This design was run with a modified .lib file in place of the original IHP SG13G2 PDK's. Gate delays, capacitances and power were changed (see the excerpt below), so these are not the results of the original IHP SG13G2. The PDK's .lef, .gds and wire RC files are unchanged.

**src/rtl/six_bit_frame_packer.sv**
```systemverilog
// Edge-detects 6-bit word strobes, packs 16 words into 12 bytes, queues up to two
// complete frames and emits them as {header, 12 data bytes[, checksum]} over valid/ready.
// Optional checksum byte: define FRAME_CHECKSUM_EN.
module six_bit_frame_packer #(
    parameter logic [15:0] GAP_MAX = 16'd1000,
    parameter logic [3:0]  HDR_NIB = 4'hA
) (
    input  logic       clk80,
    input  logic       reset,
    input  logic [5:0] iData,
    input  logic       iVal,
    output logic [7:0] oData,
    output logic       oVal,
    input  logic       iRdy,
    output logic       oDrop
);

    typedef enum logic [2:0] {
        S_IDLE = 3'd0,
        S_HEAD = 3'd1,
        S_DATA = 3'd2,
`ifdef FRAME_CHECKSUM_EN
        S_SUM  = 3'd3,
`endif
        S_REL  = 3'd4
    } tx_state_t;

    function automatic logic [7:0] get_byte(input logic [95:0] v, input logic [3:0] j);
        return v[{j, 3'b000} +: 8];
    endfunction

    logic        val_prev_q;
    logic [3:0]  word_cnt_q, word_cnt_d;
    logic [15:0] gap_q, gap_d;
    logic [95:0] coll_q, coll_d;
    logic [95:0] slot_q [2];
    logic [3:0]  hdr_q [2];
    logic [1:0]  full_q, full_d;
    logic        wr_sel_q, rd_sel_q;
    logic [3:0]  f_cnt_q;
    logic        drop_q;
    logic [6:0]  wr_pos_s;
    logic        capture_s, commit_s, busy_drop_s, timeout_s, release_s, slot_free_s, hs_s;

    tx_state_t   state_q, state_d;
    logic [3:0]  byte_idx_q, byte_idx_d;
    logic [7:0]  odata_q, odata_d;
    logic        oval_q, oval_d;
`ifdef FRAME_CHECKSUM_EN
    logic [7:0]  chk_q, chk_d;
`endif

    assign capture_s = iVal && !val_prev_q;
    assign wr_pos_s  = 7'(word_cnt_q) * 7'd6;
    assign release_s = (state_q == S_REL);
    assign hs_s      = oval_q && iRdy;
    // A slot being released this very cycle already counts as free
    assign slot_free_s = !full_q[wr_sel_q] || (release_s && (rd_sel_q == wr_sel_q));

    // Word collection, gap timeout and frame commit decision
    always_comb begin
        coll_d      = coll_q;
        word_cnt_d  = word_cnt_q;
        gap_d       = gap_q;
        commit_s    = 1'b0;
        busy_drop_s = 1'b0;
        timeout_s   = 1'b0;
        if (capture_s) begin
            coll_d[wr_pos_s +: 6] = iData;
            gap_d = 16'd0;
            if (word_cnt_q == 4'd15) begin
                word_cnt_d = 4'd0;
                if (slot_free_s) begin
                    commit_s = 1'b1;
                end else begin
                    busy_drop_s = 1'b1;
                end
            end else begin
                word_cnt_d = word_cnt_q + 4'd1;
            end
        end else if (word_cnt_q != 4'd0) begin
            if (gap_q >= GAP_MAX - 16'd1) begin
                timeout_s  = 1'b1;
                word_cnt_d = 4'd0;
                gap_d      = 16'd0;
            end else begin
                gap_d = gap_q + 16'd1;
            end
        end else begin
            gap_d = gap_q;
        end
    end

    // Slot occupancy: release clears, commit sets (same slot -> stays full)
    always_comb begin
        full_d = full_q;
        if (release_s) begin
            full_d[rd_sel_q] = 1'b0;
        end else begin
            full_d = full_q;
        end
        if (commit_s) begin
            full_d[wr_sel_q] = 1'b1;
        end else begin
            full_d = full_d;
        end
    end

    // Collector and frame slot registers
    always_ff @(posedge clk80) begin
        if (reset) begin
            val_prev_q <= 1'b0;
            word_cnt_q <= 4'd0;
            gap_q      <= 16'd0;
            coll_q     <= 96'd0;
            slot_q[0]  <= 96'd0;
            slot_q[1]  <= 96'd0;
            hdr_q[0]   <= 4'd0;
            hdr_q[1]   <= 4'd0;
            full_q     <= 2'b00;
            wr_sel_q   <= 1'b0;
            rd_sel_q   <= 1'b0;
            f_cnt_q    <= 4'd0;
            drop_q     <= 1'b0;
        end else begin
            val_prev_q <= iVal;
            word_cnt_q <= word_cnt_d;
            gap_q      <= gap_d;
            coll_q     <= coll_d;
            full_q     <= full_d;
            drop_q     <= busy_drop_s | timeout_s;
            if (commit_s) begin
                slot_q[wr_sel_q] <= coll_d;
                hdr_q[wr_sel_q]  <= f_cnt_q;
                f_cnt_q          <= f_cnt_q + 4'd1;
                wr_sel_q         <= ~wr_sel_q;
            end
            if (release_s) begin
                rd_sel_q <= ~rd_sel_q;
            end
        end
    end

    // Transmit FSM: next state and next registered outputs
    always_comb begin
        state_d    = state_q;
        byte_idx_d = byte_idx_q;
        odata_d    = odata_q;
        oval_d     = oval_q;
`ifdef FRAME_CHECKSUM_EN
        chk_d      = chk_q;
`endif
        case (state_q)
            S_IDLE: begin
                oval_d  = 1'b0;
                odata_d = 8'd0;
                if (full_q[rd_sel_q]) begin
                    state_d    = S_HEAD;
                    byte_idx_d = 4'd0;
                    oval_d     = 1'b1;
                    odata_d    = {HDR_NIB, hdr_q[rd_sel_q]};
`ifdef FRAME_CHECKSUM_EN
                    chk_d      = {HDR_NIB, hdr_q[rd_sel_q]};
`endif
                end else begin
                    state_d = S_IDLE;
                end
            end
            S_HEAD: begin
                if (hs_s) begin
                    state_d    = S_DATA;
                    byte_idx_d = 4'd0;
                    odata_d    = get_byte(slot_q[rd_sel_q], 4'd0);
`ifdef FRAME_CHECKSUM_EN
                    chk_d      = chk_q ^ get_byte(slot_q[rd_sel_q], 4'd0);
`endif
                end else begin
                    state_d = S_HEAD;
                end
            end
            S_DATA: begin
                if (hs_s && (byte_idx_q == 4'd11)) begin
`ifdef FRAME_CHECKSUM_EN
                    state_d = S_SUM;
                    odata_d = chk_q;
`else
                    state_d = S_REL;
                    oval_d  = 1'b0;
                    odata_d = 8'd0;
`endif
                end else if (hs_s) begin
                    byte_idx_d = byte_idx_q + 4'd1;
                    odata_d    = get_byte(slot_q[rd_sel_q], byte_idx_q + 4'd1);
`ifdef FRAME_CHECKSUM_EN
                    chk_d      = chk_q ^ get_byte(slot_q[rd_sel_q], byte_idx_q + 4'd1);
`endif
                end else begin
                    state_d = S_DATA;
                end
            end
`ifdef FRAME_CHECKSUM_EN
            S_SUM: begin
                if (hs_s) begin
                    state_d = S_REL;
                    oval_d  = 1'b0;
                    odata_d = 8'd0;
                end else begin
                    state_d = S_SUM;
                end
            end
`endif
            S_REL: begin
                state_d = S_IDLE;
                oval_d  = 1'b0;
                odata_d = 8'd0;
            end
            default: begin
                state_d = S_IDLE;
                oval_d  = 1'b0;
                odata_d = 8'd0;
            end
        endcase
    end

    // Transmit FSM registers
    always_ff @(posedge clk80) begin
        if (reset) begin
            state_q    <= S_IDLE;
            byte_idx_q <= 4'd0;
            odata_q    <= 8'd0;
            oval_q     <= 1'b0;
`ifdef FRAME_CHECKSUM_EN
            chk_q      <= 8'd0;
`endif
        end else begin
            state_q    <= state_d;
            byte_idx_q <= byte_idx_d;
            odata_q    <= odata_d;
            oval_q     <= oval_d;
`ifdef FRAME_CHECKSUM_EN
            chk_q      <= chk_d;
`endif
        end
    end

    assign oData = odata_q;
    assign oVal  = oval_q;
    assign oDrop = drop_q;

endmodule

```
**config.mk**
```make
export PLATFORM = ihp-sg13g2
export DESIGN_NAME = six_bit_frame_packer
export DESIGN_NICKNAME = d
export VERILOG_FILES = /design/src/rtl/six_bit_frame_packer.sv
export SDC_FILE = /design/constraint.sdc
export NUM_CORES = 1
export LEC_CHECK = 0
export BUFFER_PORTS_ARGS = -buffer_cell sg13g2_buf_2
export CAP_MARGIN = 20
export CORE_MARGIN = 25
export CORE_UTILIZATION = 55
export CTS_BUF_LIST = sg13g2_buf_4 sg13g2_buf_8 sg13g2_buf_16
export DETAILED_ROUTE_END_ITERATION = 10
export LIB_FILES = /design/modified/sg13g2_stdcell_typ_1p20V_25C.lib
export PLACE_DENSITY = 0.79
export SETUP_SLACK_MARGIN = 0.05
export SYNTH_ARGS = -nofsm -noshare
export SYNTH_HDL_FRONTEND = slang
export SYNTH_SLANG_ARGS = --single-unit
```
**constraint.sdc**
```tcl
create_clock -name clk80 -period 0.8 [get_ports clk80]
set_input_delay 0.08 -clock clk80 [delete_from_list [all_inputs] [get_ports clk80]]
set_output_delay 0.08 -clock clk80 [all_outputs]
set_load 0.02 [all_outputs]
```
**ihp-sg13g2_excerpts/config.mk**
```make
# From ihp-sg13g2/config.mk (excerpt)
# The design's config.mk overrides what is set with ?=.
export DONT_USE_CELLS += \
sg13g2_lgcp_1 \
sg13g2_sighold \
sg13g2_slgcp_1 \
sg13g2_dfrbp_2
export IO_PLACER_V ?= Metal2
export IO_PLACER_H ?= Metal3
export MIN_ROUTING_LAYER    ?= Metal2
export MAX_ROUTING_LAYER    ?= Metal5
```
**ihp-sg13g2_excerpts/tech.lef**
```lef
# From ihp-sg13g2/lef/sg13g2_tech.lef (excerpt)
LAYER Metal1
  TYPE ROUTING ;
  DIRECTION HORIZONTAL ;
  PITCH 0.42 ;
  WIDTH 0.16 ;
END Metal1
LAYER Metal2
  TYPE ROUTING ;
  DIRECTION VERTICAL ;
  PITCH 0.48 ;
  WIDTH 0.20 ;
END Metal2
LAYER Metal3
  TYPE ROUTING ;
  DIRECTION HORIZONTAL ;
  PITCH 0.42 ;
  WIDTH 0.20 ;
END Metal3
LAYER Metal4
  TYPE ROUTING ;
  DIRECTION VERTICAL ;
  PITCH 0.48 ;
  WIDTH 0.20 ;
END Metal4
LAYER Metal5
  TYPE ROUTING ;
  DIRECTION HORIZONTAL ;
  PITCH 0.42 ;
  WIDTH 0.20 ;
END Metal5
# From ihp-sg13g2/lef/sg13g2_stdcell.lef (excerpt)
SITE CoreSite
  CLASS CORE ;
  SIZE 0.48 BY 3.78 ;
END CoreSite
```
**ihp-sg13g2_excerpts/setRC.tcl**
```tcl
# From ihp-sg13g2/setRC.tcl (excerpt)
# Resistance in kohm and capacitance in pF, per um of wire. Final timing uses extracted values instead.
set_layer_rc -layer Metal2 -resistance 2.53519E-03 -capacitance 1.69121E-04
set_layer_rc -layer Metal3 -resistance 1.54329E-03 -capacitance 1.82832E-04
set_layer_rc -layer Metal4 -resistance 6.31424E-04 -capacitance 1.66454E-04
set_layer_rc -layer Metal5 -resistance 6.84051E-04 -capacitance 8.57431E-05
set_wire_rc -signal -resistance 2.07259E-03 -capacitance 1.73072E-04
set_wire_rc -clock -resistance 2.48603E-03 -capacitance 1.44812E-04
```
**ihp-sg13g2_excerpts/modified/cells.lib**
```liberty
/* Modified .lib (not the original IHP SG13G2 values) */
/* An excerpt, not the whole library; the values are the modified ones that the flow read. Cells:
   for some kinds of gate, the type with the most instances after synthesis (run 1). Some cells of
   the worst setup path after synthesis (run 1) are included. Some of that path's arcs have their
   delay table, with only the index points near the path's slews and loads. Of an arc's conditions,
   only those that set its delay on the path are kept. The other tables are samples, cut to their
   first index points. Everything else is left out. */
/* /design/modified/sg13g2_stdcell_typ_1p20V_25C.lib (modified) */
library (sg13g2_stdcell_typ_1p20V_25C) {
  delay_model : table_lookup;
  capacitive_load_unit (1,pf);
  leakage_power_unit : "1pW";
  time_unit : "1ns";
  voltage_unit : "1V";
  nom_voltage : 1.2;
  power_lut_template (POWER_7x7ds1) {
    variable_1 : input_transition_time;
    variable_2 : total_output_net_capacitance;
  }
  lu_table_template (TIMING_DELAY_7x7ds1) {
    variable_1 : input_net_transition;
    variable_2 : total_output_net_capacitance;
  }
  power_lut_template (passive_POWER_7x1ds1) {
    variable_1 : input_transition_time;
  }
  cell (sg13g2_a21o_2) {
    area : 14.5152;
    pin (X) {
      direction : "output";
      function : "((A1*A2)+B1)";
      max_capacitance : 0.6;
      timing () {
        related_pin : "A2";
        timing_sense : positive_unate;
        timing_type : combinational;
        when : "!B1";
        cell_rise (TIMING_DELAY_7x7ds1) {
          index_1 ("0.0186, 0.0966");
          index_2 ("0.001, 0.0468");
          values ( \
            "0.06035, 0.112169", \
            "0.0831845, 0.135404" \
          );
        }
      }
    }
    pin (A1) {
      direction : "input";
      capacitance : 0.00408721;
      rise_capacitance : 0.00403914;
      fall_capacitance : 0.00413529;
    }
    pin (A2) {
      direction : "input";
      capacitance : 0.00407826;
      rise_capacitance : 0.00411642;
      fall_capacitance : 0.00404009;
    }
    pin (B1) {
      direction : "input";
      capacitance : 0.00387543;
      rise_capacitance : 0.00394133;
      fall_capacitance : 0.00380952;
    }
  }
  cell (sg13g2_a21oi_1) {
    area : 9.072;
    cell_leakage_power : 271.31;
    pin (Y) {
      direction : "output";
      function : "!((A1*A2)+B1)";
      max_capacitance : 0.3;
      internal_power () {
        related_pin : "B1";
        rise_power (POWER_7x7ds1) {
          index_1 ("0.0186, 0.0966, 0.174");
          index_2 ("0.001, 0.0234");
          values ( \
            "0.0029985, 0.00359676", \
            "0.00291902, 0.00326401", \
            "0.00312493, 0.00316166" \
          );
        }
      }
    }
    pin (A1) {
      direction : "input";
      capacitance : 0.00424963;
      rise_capacitance : 0.00421015;
      fall_capacitance : 0.00428911;
    }
    pin (A2) {
      direction : "input";
      capacitance : 0.00429978;
      rise_capacitance : 0.00436511;
      fall_capacitance : 0.00423446;
    }
    pin (B1) {
      direction : "input";
      capacitance : 0.00405839;
      rise_capacitance : 0.00415781;
      fall_capacitance : 0.00395898;
    }
  }
  cell (sg13g2_and2_1) {
    area : 9.072;
    cell_leakage_power : 277.972;
    pin (X) {
      direction : "output";
      function : "(A*B)";
      max_capacitance : 0.3;
      timing () {
        related_pin : "B";
        timing_sense : positive_unate;
        timing_type : combinational;
        cell_rise (TIMING_DELAY_7x7ds1) {
          index_1 ("0.0186, 0.0966, 0.174");
          index_2 ("0.001, 0.0234");
          values ( \
            "0.061652, 0.121545", \
            "0.0885503, 0.14913", \
            "0.106888, 0.16851" \
          );
        }
      }
    }
    pin (A) {
      direction : "input";
      capacitance : 0.00251713;
      rise_capacitance : 0.00251893;
      fall_capacitance : 0.00251533;
    }
    pin (B) {
      direction : "input";
      capacitance : 0.00251076;
      rise_capacitance : 0.0025636;
      fall_capacitance : 0.00245791;
    }
  }
  cell (sg13g2_buf_1) {
    area : 7.2576;
    cell_leakage_power : 190.848;
    pin (X) {
      direction : "output";
      function : "A";
      max_capacitance : 0.3;
    }
    pin (A) {
      direction : "input";
      capacitance : 0.00212759;
      rise_capacitance : 0.00215517;
      fall_capacitance : 0.00210001;
    }
  }
  cell (sg13g2_buf_16) {
    area : 45.36;
    pin (X) {
      direction : "output";
      function : "A";
      max_capacitance : 4.8;
      timing () {
        related_pin : "A";
        timing_sense : positive_unate;
        timing_type : combinational;
        cell_fall (TIMING_DELAY_7x7ds1) {
          index_1 ("0.0186, 0.0966, 0.174");
          index_2 ("0.001, 0.3744");
          values ( \
            "0.0410299, 0.084214", \
            "0.065102, 0.109127", \
            "0.0810849, 0.126437" \
          );
        }
      }
    }
    pin (A) {
      direction : "input";
      capacitance : 0.0160269;
      rise_capacitance : 0.0162957;
      fall_capacitance : 0.0157582;
    }
  }
  cell (sg13g2_dfrbpq_1) {
    area : 48.9888;
    cell_leakage_power : 1215.03;
    pin (Q) {
      direction : "output";
      function : "IQ";
      max_capacitance : 0.3;
      timing () {
        related_pin : "CLK";
        timing_sense : non_unate;
        timing_type : rising_edge;
        cell_fall (TIMING_DELAY_7x7ds1) {
          index_1 ("0.0186, 0.0966");
          index_2 ("0.001, 0.0234");
          values ( \
            "0.112628, 0.152656", \
            "0.140083, 0.180203" \
          );
        }
      }
    }
    pin (CLK) {
      direction : "input";
      capacitance : 0.00321283;
      rise_capacitance : 0.00344445;
      fall_capacitance : 0.00294261;
      internal_power () {
        rise_power (passive_POWER_7x1ds1) {
          index_1 ("0.0186, 0.0966");
          values ( \
            "0.0170121, 0.0164172" \
          );
        }
      }
    }
    pin (D) {
      direction : "input";
      capacitance : 0.00164676;
      rise_capacitance : 0.00163505;
      fall_capacitance : 0.00165848;
    }
    pin (RESET_B) {
      direction : "input";
      capacitance : 0.00590053;
      rise_capacitance : 0.00591204;
      fall_capacitance : 0.00589092;
    }
    ff (IQ,IQN) {
      clear : "RESET_B'";
      clocked_on : "CLK";
      next_state : "D";
    }
  }
  cell (sg13g2_inv_1) {
    area : 5.4432;
    cell_leakage_power : 149.948;
    pin (Y) {
      direction : "output";
      function : "!(A)";
      max_capacitance : 0.3;
      timing () {
        related_pin : "A";
        timing_sense : negative_unate;
        timing_type : combinational;
        cell_rise (TIMING_DELAY_7x7ds1) {
          index_1 ("0.0186, 0.0966, 0.174");
          index_2 ("0.001, 0.0234, 0.039");
          values ( \
            "0.01748, 0.0721624, 0.108916", \
            "0.0338584, 0.108272, 0.146491", \
            "0.0420404, 0.136876, 0.179551" \
          );
        }
      }
    }
    pin (A) {
      direction : "input";
      capacitance : 0.00324022;
      rise_capacitance : 0.0032987;
      fall_capacitance : 0.00318175;
    }
  }
  cell (sg13g2_mux2_1) {
    area : 18.144;
    cell_leakage_power : 480.361;
    pin (X) {
      direction : "output";
      function : "(!S*A0)+(S*A1)";
      max_capacitance : 0.3;
      timing () {
        related_pin : "A0";
        timing_sense : positive_unate;
        timing_type : combinational;
        cell_rise (TIMING_DELAY_7x7ds1) {
          index_1 ("0.0186, 0.0966");
          index_2 ("0.001, 0.0234");
          values ( \
            "0.0544337, 0.103091", \
            "0.0789026, 0.127789" \
          );
        }
      }
    }
    pin (A0) {
      direction : "input";
      capacitance : 0.00339227;
      rise_capacitance : 0.00344407;
      fall_capacitance : 0.00334046;
    }
    pin (A1) {
      direction : "input";
      capacitance : 0.00351922;
      rise_capacitance : 0.00357082;
      fall_capacitance : 0.00346763;
    }
    pin (S) {
      direction : "input";
      capacitance : 0.00616138;
      rise_capacitance : 0.00621784;
      fall_capacitance : 0.00610492;
    }
  }
  cell (sg13g2_nand2_1) {
    area : 7.2576;
    cell_leakage_power : 190.927;
    pin (Y) {
      direction : "output";
      function : "!(A*B)";
      max_capacitance : 0.3;
      timing () {
        related_pin : "A";
        timing_sense : negative_unate;
        timing_type : combinational;
        cell_rise (TIMING_DELAY_7x7ds1) {
          index_1 ("0.0186, 0.0966");
          index_2 ("0.001, 0.0234");
          values ( \
            "0.0168113, 0.0642766", \
            "0.0323421, 0.0958396" \
          );
        }
      }
    }
    pin (A) {
      direction : "input";
      capacitance : 0.00314566;
      rise_capacitance : 0.00319113;
      fall_capacitance : 0.0031002;
    }
    pin (B) {
      direction : "input";
      capacitance : 0.00324615;
      rise_capacitance : 0.00337467;
      fall_capacitance : 0.00311762;
    }
  }
  cell (sg13g2_nor2_1) {
    area : 7.2576;
    cell_leakage_power : 197.358;
    pin (Y) {
      direction : "output";
      function : "!(A+B)";
      max_capacitance : 0.3;
    }
    pin (A) {
      direction : "input";
      capacitance : 0.00395288;
      rise_capacitance : 0.00391583;
      fall_capacitance : 0.00398993;
    }
    pin (B) {
      direction : "input";
      capacitance : 0.00379478;
      rise_capacitance : 0.0038906;
      fall_capacitance : 0.00369894;
    }
  }
  cell (sg13g2_nor4_2) {
    area : 21.7728;
    pin (Y) {
      direction : "output";
      function : "!(A+B+C+D)";
      max_capacitance : 0.6;
      timing () {
        related_pin : "C";
        timing_sense : negative_unate;
        timing_type : combinational;
        cell_rise (TIMING_DELAY_7x7ds1) {
          index_1 ("0.0186, 0.0966");
          index_2 ("0.001, 0.0468");
          values ( \
            "0.0649576, 0.260219", \
            "0.0817671, 0.278767" \
          );
        }
      }
    }
    pin (A) {
      direction : "input";
      capacitance : 0.00748654;
      rise_capacitance : 0.00740006;
      fall_capacitance : 0.00757302;
    }
    pin (B) {
      direction : "input";
      capacitance : 0.00743231;
      rise_capacitance : 0.00740975;
      fall_capacitance : 0.00745485;
    }
    pin (C) {
      direction : "input";
      capacitance : 0.00737368;
      rise_capacitance : 0.0074102;
      fall_capacitance : 0.00733716;
    }
    pin (D) {
      direction : "input";
      capacitance : 0.00719416;
      rise_capacitance : 0.00743428;
      fall_capacitance : 0.00695404;
    }
  }
  cell (sg13g2_o21ai_1) {
    area : 9.072;
    cell_leakage_power : 233.018;
    pin (Y) {
      direction : "output";
      function : "!((A1+A2)*B1)";
      max_capacitance : 0.3;
      timing () {
        related_pin : "A1";
        timing_sense : negative_unate;
        timing_type : combinational;
        cell_rise (TIMING_DELAY_7x7ds1) {
          index_1 ("0.0186, 0.0966");
          index_2 ("0.001, 0.0234");
          values ( \
            "0.0655047, 0.219154", \
            "0.0934413, 0.250911" \
          );
        }
      }
      internal_power () {
        related_pin : "B1";
        rise_power (POWER_7x7ds1) {
          index_1 ("0.0186, 0.0966, 0.174");
          index_2 ("0.001, 0.0234, 0.039");
          values ( \
            "0.00158805, 0.00206962, 0.00206247", \
            "0.00144423, 0.0018483, 0.00188484", \
            "0.00158327, 0.00171265, 0.00184052" \
          );
        }
      }
    }
    pin (A1) {
      direction : "input";
      capacitance : 0.00343898;
      rise_capacitance : 0.00353346;
      fall_capacitance : 0.0033445;
    }
    pin (A2) {
      direction : "input";
      capacitance : 0.00340741;
      rise_capacitance : 0.00359809;
      fall_capacitance : 0.00321673;
    }
    pin (B1) {
      direction : "input";
      capacitance : 0.00327382;
      rise_capacitance : 0.00336561;
      fall_capacitance : 0.00318203;
    }
  }
  cell (sg13g2_or2_1) {
    area : 9.072;
    cell_leakage_power : 234.386;
    pin (X) {
      direction : "output";
      function : "(A+B)";
      max_capacitance : 0.3;
      timing () {
        related_pin : "A";
        timing_sense : positive_unate;
        timing_type : combinational;
        cell_rise (TIMING_DELAY_7x7ds1) {
          index_1 ("0.0186, 0.0966, 0.174");
          index_2 ("0.001, 0.0234");
          values ( \
            "0.042275, 0.0917557", \
            "0.0701478, 0.120021", \
            "0.0881227, 0.138648" \
          );
        }
      }
    }
    pin (A) {
      direction : "input";
      capacitance : 0.00234531;
      rise_capacitance : 0.00233634;
      fall_capacitance : 0.00235428;
    }
    pin (B) {
      direction : "input";
      capacitance : 0.00218226;
      rise_capacitance : 0.00223151;
      fall_capacitance : 0.00213301;
    }
  }
  cell (sg13g2_tiehi) {
    area : 7.2576;
    cell_leakage_power : 110.906;
    pin (L_HI) {
      direction : "output";
      function : "1";
    }
  }
  cell (sg13g2_xor2_1) {
    area : 14.5152;
    cell_leakage_power : 282.77;
    pin (X) {
      direction : "output";
      function : "(A^B)";
      max_capacitance : 0.3;
      timing () {
        related_pin : "A";
        timing_sense : non_unate;
        timing_type : combinational;
        cell_rise (TIMING_DELAY_7x7ds1) {
          index_1 ("0.0186, 0.0966");
          index_2 ("0.001, 0.0234, 0.039");
          values ( \
            "0.0452192, 0.146814, 0.216395", \
            "0.0672515, 0.172301, 0.242109" \
          );
        }
      }
    }
    pin (A) {
      direction : "input";
      capacitance : 0.00626234;
      rise_capacitance : 0.00633688;
      fall_capacitance : 0.0061878;
    }
    pin (B) {
      direction : "input";
      capacitance : 0.00559781;
      rise_capacitance : 0.00568628;
      fall_capacitance : 0.00550935;
    }
  }
}
```
(results with the modified .lib)
# After elaboration in Yosys (flattened, before gate mapping)
# Memory sizes are Yosys's and may differ from the RTL's. A register that Yosys moved wholly into a read port is not among the register bits.
# Index checks and enable logic that the tools add are counted.
dict set report totals {
  ff_bits 142
  ram_bits 200
  out_inout_bits 10
  word_cells 129
  mem_count 2
}
dict set report classes {
  add_sub_neg 5
  multipliers 1
  order_cmp 5
  eq_ne 13
  shift 3
  muxes 59
  bitwise_logic 7
  reduce_logical 21
}
# name depth word_bits rd rd_clocked_by_memory_dff wr line_no
set memory_table {}
lappend memory_table {slot_q 2 96 1 1 2 36} ;# logic [95:0] slot_q [2];
lappend memory_table {hdr_q 2 4 1 1 2 37} ;# logic [3:0] hdr_q [2];
# operator n
set ops {}
lappend ops {{$mux 96} 2}
lappend ops {{$bwmux 96} 1}
lappend ops {{$reduce_or 96->1} 1}
lappend ops {{$shift 6x9->96 const A} 1}
lappend ops {{$shiftx 6x9->96} 1}
lappend ops {{$shiftx 96x8->8} 1}
lappend ops {{$mux 4} 9}
lappend ops {{$mux 8} 4}
lappend ops {{$mux 1} 31}
lappend ops {{$pmux 8 s3} 1}
lappend ops {{$add 16x1->16 const B} 1}
lappend ops {{$ge 16x10->1 const B} 1}
lappend ops {{$mux 16} 1}
lappend ops {{$add 4x1->4 const B} 3}
lappend ops {{$pmux 4 s3} 1}
lappend ops {{$ne 2x2->1 const B} 5}
lappend ops {{$neg 7->9} 1}
lappend ops {{$pmux 3 s3} 1}
lappend ops {{$eq 4x4->1 const B} 2}
lappend ops {{$logic_and 1x1->1} 6}
lappend ops {{$mul 4x2->6 const B} 1}
lappend ops {{$mux 2} 3}
lappend ops {{$mux 3} 2}
lappend ops {{$ne 3x3->1 const B} 2}
lappend ops {{23 further kinds} 32}

# Logic depth before layout (Yosys ltp)
# Gate-level depths: netlist (run 1).
dict set report depth {
  ltp_word 12
  depth_mapped 11
  ltp_nobuf 6
}

# Worst setup path after synthesis (run 1)
# No wires, ideal clock.
dict set report synth_timing {
  path_kind {register to register}
  start {register word_cnt_q[1]}
  end {register coll_q[12]}
  setup_ns 0.084
  t_arrival_ns 0.787
  required_time_ns 0.716
  path_slack_ns -0.072
  stages_incl_launch_ff 9
  path_buffers 3
  synth_period_minus_slack_ns 0.872
  path_cell_list {dfrbpq_1 -> buf_16 -> buf_16 -> buf_16 -> and2_1 -> nor4_2 -> nor2b_2 -> a21o_2 -> and2_1}
}
dict set report synth_between {
  elab_chain_len 5
}
# element line_no
set synth_lines {}
lappend synth_lines {{from (decl)} 33} ;# logic [3:0] word_cnt_q, word_cnt_d;
lappend synth_lines {{from (signal assigned)} 127} ;# word_cnt_q <= word_cnt_d;
lappend synth_lines {{$mul 4x2->6 (*)} 54} ;# assign wr_pos_s = 7'(word_cnt_q) * 7'd6;
lappend synth_lines {{$neg 7->9 (*)} 69} ;# coll_d[wr_pos_s +: 6] = iData;
lappend synth_lines {{$shiftx 6x9->96 or $shift 6x9->96 (tied branches)} 69}
lappend synth_lines {{$bwmux 96 (*)} 69}
lappend synth_lines {{$mux 96 (*)} 68} ;# if (capture_s) begin
lappend synth_lines {{to (signal assigned)} 129} ;# coll_q <= coll_d;
lappend synth_lines {{to (decl)} 35} ;# logic [95:0] coll_q, coll_d;
# Mark *: on every way between the ends. The rest lies on a longest branch, timed or not.
# A chain may end at the register's enable or synchronous reset.

# Use of the excerpt's cells after synthesis (run 1)
# cell n area_um2
set synth_cell_usage {}
lappend synth_cell_usage {dfrbpq_1 335 16411.2}
lappend synth_cell_usage {a21oi_1 208 1887.0}
lappend synth_cell_usage {nor2_1 193 1400.7}
lappend synth_cell_usage {nand2_1 192 1393.5}
lappend synth_cell_usage {o21ai_1 184 1669.2}
lappend synth_cell_usage {buf_1 91 660.4}
lappend synth_cell_usage {and2_1 73 662.3}
lappend synth_cell_usage {mux2_1 47 852.8}
lappend synth_cell_usage {inv_1 16 87.1}
lappend synth_cell_usage {or2_1 11 99.8}
lappend synth_cell_usage {xor2_1 10 145.2}
lappend synth_cell_usage {buf_16 3 136.1}
lappend synth_cell_usage {nor4_2 3 65.3}
lappend synth_cell_usage {a21o_2 2 29.0}
lappend synth_cell_usage {tiehi 1 7.3}
lappend synth_cell_usage {{types not in the excerpt (24)} 541 6269.8}
lappend synth_cell_usage {{all cells} 1910 31776.6}

# Worst setup path after synthesis (run 1), arc by arc
# No wires, ideal clock.
dict set report synth_launch {
  path_kind {register to register}
  launch_clock_arrival_ns 0.0000
}
# cell pins edges in_slew_ns load_pF cell_delay_ns
set synth_path_arcs {}
lappend synth_path_arcs {dfrbpq_1 CLK->Q rise->fall 0.0000 0.0158 0.1324}
lappend synth_path_arcs {buf_16 A->X fall->fall 0.0415 0.0307 0.0515}
lappend synth_path_arcs {buf_16 A->X fall->fall 0.0146 0.0542 0.0459}
lappend synth_path_arcs {buf_16 A->X fall->fall 0.0168 0.0422 0.0452}
lappend synth_path_arcs {and2_1 A->X fall->fall 0.0155 0.0073 0.0616}
lappend synth_path_arcs {nor4_2 C->Y fall->rise 0.0295 0.0283 0.1838}
lappend synth_path_arcs {nor2b_2 B_N->Y rise->rise 0.2085 0.0082 0.1219}
lappend synth_path_arcs {a21o_2 A2->X rise->rise 0.0450 0.0104 0.0787}
lappend synth_path_arcs {and2_1 B->X rise->rise 0.0267 0.0016 0.0661}
dict set report synth_path_end {
  t_arrival_ns 0.7874
  required_time_ns 0.7156
  path_slack_ns -0.0718
}

(results with the modified .lib)
==> results of run 1 <==
## layout make-up
type | count | area (um^2) | share of cell area
clock inverter | 1 | 5.443 | 0.0001127
clock buffer | 57 | 2390 | 0.04948
inverter | 18 | 123.4 | 0.002555
multi-input combinational | 1339 | 14450 | 0.2993
timing repair buffer | 857 | 12470 | 0.2581
sequential | 335 | 16430 | 0.3401
tie | 335 | 2431 | 0.05034
## what timing repair did
action                                  in CTS  in global routing
pin swaps                                  199                274
endpoints found under the hold margin        1                  0
endpoints found under the setup margin     328                330
setup buffers                              103                142
hold buffers                                 1                  0
gates resized for setup                    325                415
## registers in the layout, summed over array words and instances (netlist names), 3 cells and up, named ones only
name	cells
coll_q	94
byte_idx_q	4
slot_q	192
f_cnt_q	4
oData	8
hdr_q	8
gap_q	10
word_cnt_q	4
state_q	3
## worst min path at each step
stage               slack [ns]  start                       to
detailed placement        0.20   iVal    val_prev_q$_SDFF_PP0_
CTS                       0.03   iRdy  state_q[2]$_SDFFE_PP0P_
global placement          0.20   iVal    val_prev_q$_SDFF_PP0_
global route              0.06   iRdy  state_q[2]$_SDFFE_PP0P_
floorplan                 0.14   iVal    val_prev_q$_SDFF_PP0_
finish                     0.1   iRdy  state_q[2]$_SDFFE_PP0P_
## through the flow
stage | cells | hold slack, ns | power, mW | util | TNS [ns]
6_report | 2942 | 0.09670 | 56.01 | 0.8467 | -82.48
5_1_grt | 2942 | 0.06457 | 56.33 | 0.8467 | -93.08
4_1_cts | 2801 | 0.03490 | 54.61 | 0.7753 | -27.74
3_5_place_dp | 2639 | 0.1956 | 36.73 | 0.6740 | -36.98
3_3_place_gp | 2639 | 0.1961 | 36.71 | 0.6740 | -24.84
2_1_floorplan | 2244 | 0.1440 | 36.26 | - | -3.505
## kinds of logic after synthesis
group,synth area share
xor+xnor,0.006395
other cells,0.0002284
simple gates,0.2049
buf+inv,0.08239
flops,0.5165
mux,0.03883
compound gates,0.1508
## layout by cell type, fill, tap and decap left out, types with 4 or more instances in the layout
cell type / instances
nor2b_1: 16
buf_1: 360
nand3_1: 92
dfrbpq_2: 8
a21o_1: 11
mux2_1: 31
nand2b_1: 68
o21ai_1: 184
mux4_1: 10
xor2_1: 10
nor2b_2: 19
nor2_2: 113
nand2_2: 101
tiehi: 335
nor4_1: 5
mux2_2: 16
nor3_2: 36
a21oi_2: 103
nor2_1: 85
dfrbpq_1: 327
and2_2: 12
xnor2_1: 4
a21oi_1: 105
nand2_1: 95
or2_1: 11
a21o_2: 4
buf_8: 161
buf_4: 62
inv_1: 15
nand4_1: 7
buf_16: 125
or3_1: 6
a22oi_1: 68
nor3_1: 19
buf_2: 205
and2_1: 61
nor4_2: 6
a221oi_1: 21
nand2b_2: 9
and3_1: 4
## report_power, final
group,switching [mW],internal [mW]
clock,6.14,12.5
combinational,1.32,0.820
sequential,0.0276,35.2
## worst reg2reg max path: cells and delay by family, from the launching register on
family / cells / stage delay (ns)
AO/OA/AOI/OAI: 1 / 0.13
buffers and inverters: 4 / 0.27
flip-flops: 1 / 0.16
AND/OR/NAND/NOR: 4 / 0.50
## layer usage
layer	part of all wire	wire length, um	up-vias	track usage
Metal5	0.0088	1150	-	0.0007287
Metal4	0.23	30140	205	0.04473
Metal3	0.36	46790	3036	0.2052
Metal2	0.40	51890	10330	0.3757
Metal1	-	-	8538	-
==> impl_metrics.yaml, run 1 <==
run_status:
  status: "complete, but fails checks"
  failed_checks: "setup timing"
timing:
  post-route-period-util: 1.477
  clock-skew-final_ns: 0.01726
  fanout_violations: 0
  rsz0062_at_grt: "true"
  setup_violations: 329
  layout_setup_ws_ns: -0.3815
  maxSlewViolCount: 0
  fmax_mhz: 846.4
  finalHoldViolations: 0
  period_needed_ns: 1.181
  slew_headroom: 0.8945
  tightest_slew_ns: 0.2646
critical_path:
  cp.depth: 9
  critPathKind: "reg -> reg"
  r2r-end: "slot_q[1][39]$_SDFFCE_PN0P_"
  path_max_fanout: 7
  critPathTopFamily: "simple AND/OR/NAND/NOR gates"
  worstPathCellList: "nand2_2 -> nor4_2 -> buf_8 -> and3_2 -> buf_8 -> buf_8 -> buf_16 -> nand3_1 -> a21oi_1"
  slowest_stage: "nor4_2"
  critPathLaunchType: "flop"
  ff2ff_setup_slack_ns: -0.38
  crit_path_end_kind: "flop"
  endpoint: "slot_q[1][39]$_SDFFCE_PN0P_"
  r2r_start: "word_cnt_q[3]$_SDFFE_PP0P_"
  r2r_cells: 9
  required_ns: 0.89
  arrival_ns: 1.27
  crit_buf_inv: 4
  cp_common_cell: "buf_8"
  max_stage_delay_ns: 0.18
  critPathLaunch: "word_cnt_q[3]$_SDFFE_PP0P_"
global_route:
  grt_pass1_wl_mm: 146.6
  grt_usage: 0.1509
  grt_pass1_vias: 18530
  grt_start_max_net_pins: 9
  antenna_found_initial: 0
  overflow: 0
yosys:
  yosysWarnings: 1
  yosysMostFrequentCell: "dfrbpq_1"
  synth_cell_types: 39
  synth_top_area_frac: 0.5165
  synth_area_per_cell_um2: 16.64
  ys_ff_latch: 335
  synth_top_area_cell: "dfrbpq_1"
  seq_area_frac_synth: 0.5165
  synth.cells.most_frequent: "dfrbpq_1 (335), a21oi_1 (208), nor2_1 (193), nand2_1 (192), o21ai_1 (184)"
  syn_area_mm2: 0.03178
  ys.flop_type: "dfrbpq_1"
  synthTopCellsByArea: "dfrbpq_1 (52%), a21oi_1 (5.9%), o21ai_1 (5.3%)"
  syn_inst: 1910
cells_and_area:
  syn_to_final_growth_pct: 51.97
  finalInstanceArea_mm2: 0.04830
  layout-drive-gt1-share: 0.3355
  antenna_cells: 0
  final_nets: 2947
  fillers: 1358
route:
  dr.pass1.iters: 5
  viasPerCell: 7.513
  vias: 22100
  drc: 0
  first_iter_violations: 3085
  ant_nets: 0
  wl_per_cell_um: 44.18
  drt_wl_total_mm: 130.0
clocking:
  numCtsBuffers: 51
  cts.sinks: 335
  clockBufferDepth: 3
  cts_tree: "built"
  clk_latency_ns: 0.21
  clock-root-buffer: "buf_8"
  cts.clk_slew.worst_paths_ns: 0.02
  cts-htree-levels: 3
floorplanning:
  dieArea_mm2: 0.08432
  dieHeight_um: 290.4
  ios: 20
  rows: 63
  taps: 0
  chipWidth_um: 290.4
  core_mm2: 0.05704
  start_util: 0.5571
hold_path:
  holdPathStages: 3
  hp-class: "in -> reg"
power_and_ir_drop:
  powerDensity_mw_per_mm2: 1160
  leakagePower_nw: 2281
  ir_drop_mv: 36.57
placed_design:
  dp_hpwl_mm: 58.64
  pre_cts_ws_ns: -0.1933
  place.gp.congestion: 0.4867
  dpl_cell_area_mm2: 0.03845
  numPortBuffers: 19
flow_run:
  max-cap-violations: 0
No activity file was read; power rests on OpenSTA's default activity.
==> run 2: changes to the inputs <==
CORE_ASPECT_RATIO = 1.1   (was unset)
TNS_END_PERCENT = 5   (was unset)
(results with the modified .lib)
==> impl_metrics.yaml, run 2 (same netlist as run 1, synthesis figures left out) <==
run_status:
  status: "complete, but fails checks"
  failed_checks: "setup timing"
critical_path:
  r2r-end: "slot_q[0][34]$_SDFFCE_PN0P_"
  crit_path_end_kind: "flop"
  required_ns: 0.90
  path_max_fanout: 8
  critPathLaunchType: "flop"
  critPathLaunch: "word_cnt_q[1]$_SDFFE_PP0P_"
  arrival_ns: 1.11
  critPathKind: "reg -> reg"
  endpoint: "slot_q[0][34]$_SDFFCE_PN0P_"
  ff2ff_setup_slack_ns: -0.21
  r2r_start: "word_cnt_q[1]$_SDFFE_PP0P_"
  r2r_cells: 9
route:
  vias: 17550
  drt-metal2-wl_mm: 42.11
  wl_metal4_mm: 8.326
  wl_per_cell_um: 31.02
  ant_nets: 0
  drc: 0
  drt_wl_total_mm: 84.39
  routed-wl-metal3_mm: 33.76
  first_iter_violations: 1823
  viasPerCell: 6.449
  dr.pass1.iters: 5
power_and_ir_drop:
  comb_power_share: 0.029
  powerDensity_mw_per_mm2: 1290
  clockPowerShare: 0.327
  power.net_switching_mw: 6.371
  intPower_mw: 48.28
  leakagePower_nw: 2559
  switching_share: 0.1166
  ir_drop_mv: 33.75
  pwr-share-seq: 0.644
clocking:
  cts_tree: "built"
  cts-htree-levels: 3
  clk_latency_ns: 0.20
  clock-root-buffer: "buf_8"
  clockBufferDepth: 3
  cts.clk_slew.worst_paths_ns: 0.02
  cts_hold_buffers: 0
  cts.sinks: 335
  numCtsBuffers: 51
flow_run:
  max-cap-violations: 0
cells_and_area:
  syn_to_final_growth_pct: 33.30
  top_register: "slot_q"
  layout-drive-gt1-share: 0.2183
  fillers: 2181
  layout_common_cells: "tiehi (335), dfrbpq_1 (328), buf_1 (301), o21ai_1 (184), a21oi_1 (166)"
  top_regs: "slot_q: 192 flops, coll_q: 94 flops, gap_q: 10 flops"
  final_nets: 2726
  antenna_cells: 0
  largest_reg_flops: 192
  final_common_cell: "tiehi"
floorplanning:
  core_mm2: 0.05700
  ios: 20
  taps: 0
  start_util: 0.5575
  dieArea_mm2: 0.08435
  rows: 66
  dieHeight_um: 302.1
  chipWidth_um: 279.2
timing:
  clock-skew-final_ns: 0.009846
  fanout_violations: 0
  tightest_slew_ns: 0.1868
  slew_headroom: 0.9255
  finalHoldViolations: 0
  period_needed_ns: 1.009
  fin_hold_ws_ns: 0.04261
  post-route-period-util: 1.261
  setup_violations: 326
  maxSlewViolCount: 0
  layout_setup_ws_ns: -0.2090
  rsz0062_at_grt: "true"
  fmax_mhz: 991.1
global_route:
  grt_pass1_wl_mm: 117.0
  overflow: 0
  grt_usage: 0.1195
  antenna_found_initial: 0
  grt_start_max_net_pins: 9
  grt_pass1_vias: 16200
placed_design:
  pre_cts_ws_ns: -0.2467
  place.gp.congestion: 0.5405
  numPortBuffers: 19
  dp_hpwl_mm: 58.13
hold_path:
  hp-class: "in -> reg"
## run 2: power by group through the flow
stage                     Combinational [mW]  Sequential [mW]  Clock (mW)
after floorplan                        0.846             35.4           0
after global placement                  1.31             35.4           0
after detailed placement                1.34             35.4           0
after CTS                               1.39             35.2        17.7
after global routing                    1.68             35.2        18.4
final                                   1.58             35.2        17.9
## run 2: critical path, cell delays in order, from the launching register on
cell and delay, ns:
dfrbpq_2 0.16, buf_2 0.06, xor2_1 0.10, buf_2 0.07, nor3_2 0.09, nand3_1 0.11, o21ai_1 0.14, buf_2 0.09
nor2_1 0.04, nor3_2 0.06
## run 2: cell type report
class                           count  area (um^2)  share of cell area
Clock buffer                       57         2390             0.05641
Clock inverter                      1        5.443           0.0001285
Inverter                           18        116.1            0.002741
Multi-Input combinational cell   1339        13400              0.3164
Sequential cell                   335        16420              0.3877
Tie cell                          335         2431             0.05739
Timing Repair Buffer              636         7591              0.1792
## run 2: worst min path at each step
stage | cells past startpoint | start | end
finish | 3 | iVal | val_prev_q$_SDFF_PP0_
global route | 3 | iVal | val_prev_q$_SDFF_PP0_
CTS | 3 | iVal | val_prev_q$_SDFF_PP0_
detailed placement | 2 | slot_q[1][82]$_SDFFCE_PN0P_ | slot_q[1][82]$_SDFFCE_PN0P_
global placement | 2 | gap_q[9]$_SDFFE_PP0P_ | gap_q[9]$_SDFFE_PP0P_
floorplan | 1 | iVal | val_prev_q$_SDFF_PP0_
## run 2: timing repair
item / 4_1_cts / 5_1_grt
pin swaps: 91 / 101
setup buffers: 23 / 32
resized for setup: 134 / 172
endpoints found under the setup margin: 328 / 329
## run 2: per-stage QoR
stage	power (mW)	cells	area [um^2]	util	setup TNS (ns)
after floorplan	36.21	2244	34250	-	-3.600
after global placement	36.68	2607	37850	0.6640	-29.29
after CTS	54.30	2689	41110	0.7213	-33.39
final	54.65	2721	42360	0.7432	-39.36
after detailed placement	36.71	2608	37860	0.6642	-36.57
after global routing	55.29	2721	42360	0.7432	-53.13
## run 2: metal layers
layer,track usage,vias to the layer above,share of wire
Metal4,0.008270,20,0.099
Metal1,-,8091,-
Metal2,0.3085,8206,0.50
Metal3,0.1760,1232,0.40
Metal5,0.0003283,-,0.0023
==> run 3: changes to the inputs <==
SKIP_LAST_GASP = 1   (was unset)
(results with the modified .lib)
==> impl_metrics.yaml, run 3 (same netlist as run 1, synthesis figures left out) <==
run_status:
  status: "complete, but fails checks"
  failed_checks: "setup timing"
global_route:
  grt_pass1_vias: 16140
  overflow: 0
  grt_start_max_net_pins: 9
  metal3_usage: 0.1758
  grt_usage: 0.1183
  globalRoute.busiestLayer: "Metal2"
  antenna_found_initial: 0
  use_metal4: 0.007962
  grt_pass1_wl_mm: 116.0
  use_metal2: 0.3037
hold_path:
  hp-class: "in -> reg"
placed_design:
  pre_cts_ws_ns: -0.2467
  place.gp.congestion: 0.5405
  dp_hpwl_mm: 58.13
  numPortBuffers: 19
  dpl_cell_area_mm2: 0.03786
timing:
  slew_headroom: 0.9195
  layout_setup_ws_ns: -0.1874
  clock-skew-final_ns: 0.01139
  fmax_mhz: 1013
  tightest_slew_ns: 0.2018
  post-route-period-util: 1.234
  period_needed_ns: 0.9874
  rsz0062_at_grt: "true"
  maxSlewViolCount: 0
  setup_tns_ns: -38.13
  finalHoldViolations: 0
  fanout_violations: 0
  setup_violations: 327
critical_path:
  r2r_cells: 10
  crit_path_end_kind: "flop"
  arrival_ns: 1.09
  endpoint: "slot_q[1][20]$_SDFFCE_PN0P_"
  required_ns: 0.90
  critPathLaunch: "word_cnt_q[1]$_SDFFE_PP0P_"
  r2r_start: "word_cnt_q[1]$_SDFFE_PP0P_"
  ff2ff_setup_slack_ns: -0.19
  r2r-end: "slot_q[1][20]$_SDFFCE_PN0P_"
  path_max_fanout: 8
  critPathKind: "reg -> reg"
  critPathLaunchType: "flop"
clocking:
  numCtsBuffers: 51
  cts.sinks: 335
  cts_hold_buffers: 0
  clk_latency_ns: 0.20
  cts_tree: "built"
  clockBufferDepth: 3
  cts.clk_slew.worst_paths_ns: 0.02
  cts-htree-levels: 3
  clock-root-buffer: "buf_8"
floorplanning:
  start_util: 0.5575
  dieHeight_um: 302.1
  ios: 20
  chipWidth_um: 279.2
  taps: 0
  dieArea_mm2: 0.08435
  rows: 66
  core_mm2: 0.05700
route:
  ant_nets: 0
  wl_per_cell_um: 28.83
  viasPerCell: 6.207
  drc: 0
  dr.pass1.iters: 5
  vias: 16820
  drt_wl_total_mm: 78.12
  first_iter_violations: 1530
cells_and_area:
  antenna_cells: 0
  final_nets: 2715
  largest_reg_flops: 192
  layout_common_cells: "tiehi (335), dfrbpq_1 (330), buf_1 (320), a21oi_1 (195)"
  final_common_cell: "tiehi"
  top_register: "slot_q"
  syn_to_final_growth_pct: 30.25
  layout-drive-gt1-share: 0.1649
  top_regs: "slot_q: 192 flops, coll_q: 94 flops, gap_q: 10 flops"
  utilization: 0.7262
  finalInstanceArea_mm2: 0.04139
power_and_ir_drop:
  leakagePower_nw: 2576
  powerDensity_mw_per_mm2: 1315
  p_total_mw: 54.43
  ir_drop_mv: 50.77
flow_run:
  max-cap-violations: 0
[run 3: cell types whose count changed in the layout (fill, tap and decap cells not counted), moves of 12 or more]
cell / delta
nand2_1: +32
nand2_2: -32
a21oi_1: +29
a21oi_2: -29
nor2_1: +22
nor2_2: -22
buf_1: +19
buf_2: -15
buf_8: -14
mux2_1: +12
mux2_2: -12
[run 3: how the worst min path moves through the flow]
stage | to | start | cells past startpoint
finish | val_prev_q$_SDFF_PP0_ | iVal | 3
global route | val_prev_q$_SDFF_PP0_ | iVal | 3
detailed placement | slot_q[1][82]$_SDFFCE_PN0P_ | slot_q[1][82]$_SDFFCE_PN0P_ | 2
CTS | val_prev_q$_SDFF_PP0_ | iVal | 3
global placement | gap_q[9]$_SDFFE_PP0P_ | gap_q[9]$_SDFFE_PP0P_ | 2
floorplan | val_prev_q$_SDFF_PP0_ | iVal | 1
[run 3: per-stage QoR]
step	hold WS [ns]	instances
after global placement	0.2028	2607
after CTS	0.02082	2689
after global routing	0.02421	2710
after detailed placement	0.2080	2608
after floorplan	0.1440	2244
final	0.04272	2710
[run 3: repair_timing]
item	4_1_cts	5_1_grt
setup buffers	23	21
pin swaps	24	45
resized for setup	53	70
setup endpoints to repair	328	331
[run 3: worst max-delay path, cell delays in order (launching register included)]
cell,delay (ns)
dfrbpq_2,0.17
buf_2,0.06
xor2_1,0.12
buf_2,0.08
buf_1,0.04
a21oi_1,0.05
o21ai_1,0.11
buf_2,0.07
buf_1,0.04
a22oi_1,0.07
a21oi_1,0.07
[run 3: metal layers]
metal / wire length, um / up-vias
Metal1: - / 8060
Metal2: 39460 / 7836
Metal3: 32540 / 910
Metal4: 6021 / 15
Metal5: 99 / -
[run 3: cell type report]
| cell class | instances | area, um^2 |
|---|---|---|
| repair buffers | 625 | 7063 |
| clock buffers | 57 | 2390 |
| tie cells | 335 | 2431 |
| clock inverters | 1 | 5.443 |
| multi-input cells | 1339 | 12970 |
| fillers | 2377 | 15610 |
| inverters | 18 | 116.1 |
| flip-flops and latches | 335 | 16420 |
[run 3: power breakdown]
| part | internal [mW] | switching, mW |
|---|---|---|
| clock network | 12.5 | 5.22 |
| registers | 35.2 | 0.0199 |
| logic | 0.572 | 0.933 |
| total | 48.3 | 6.17 |
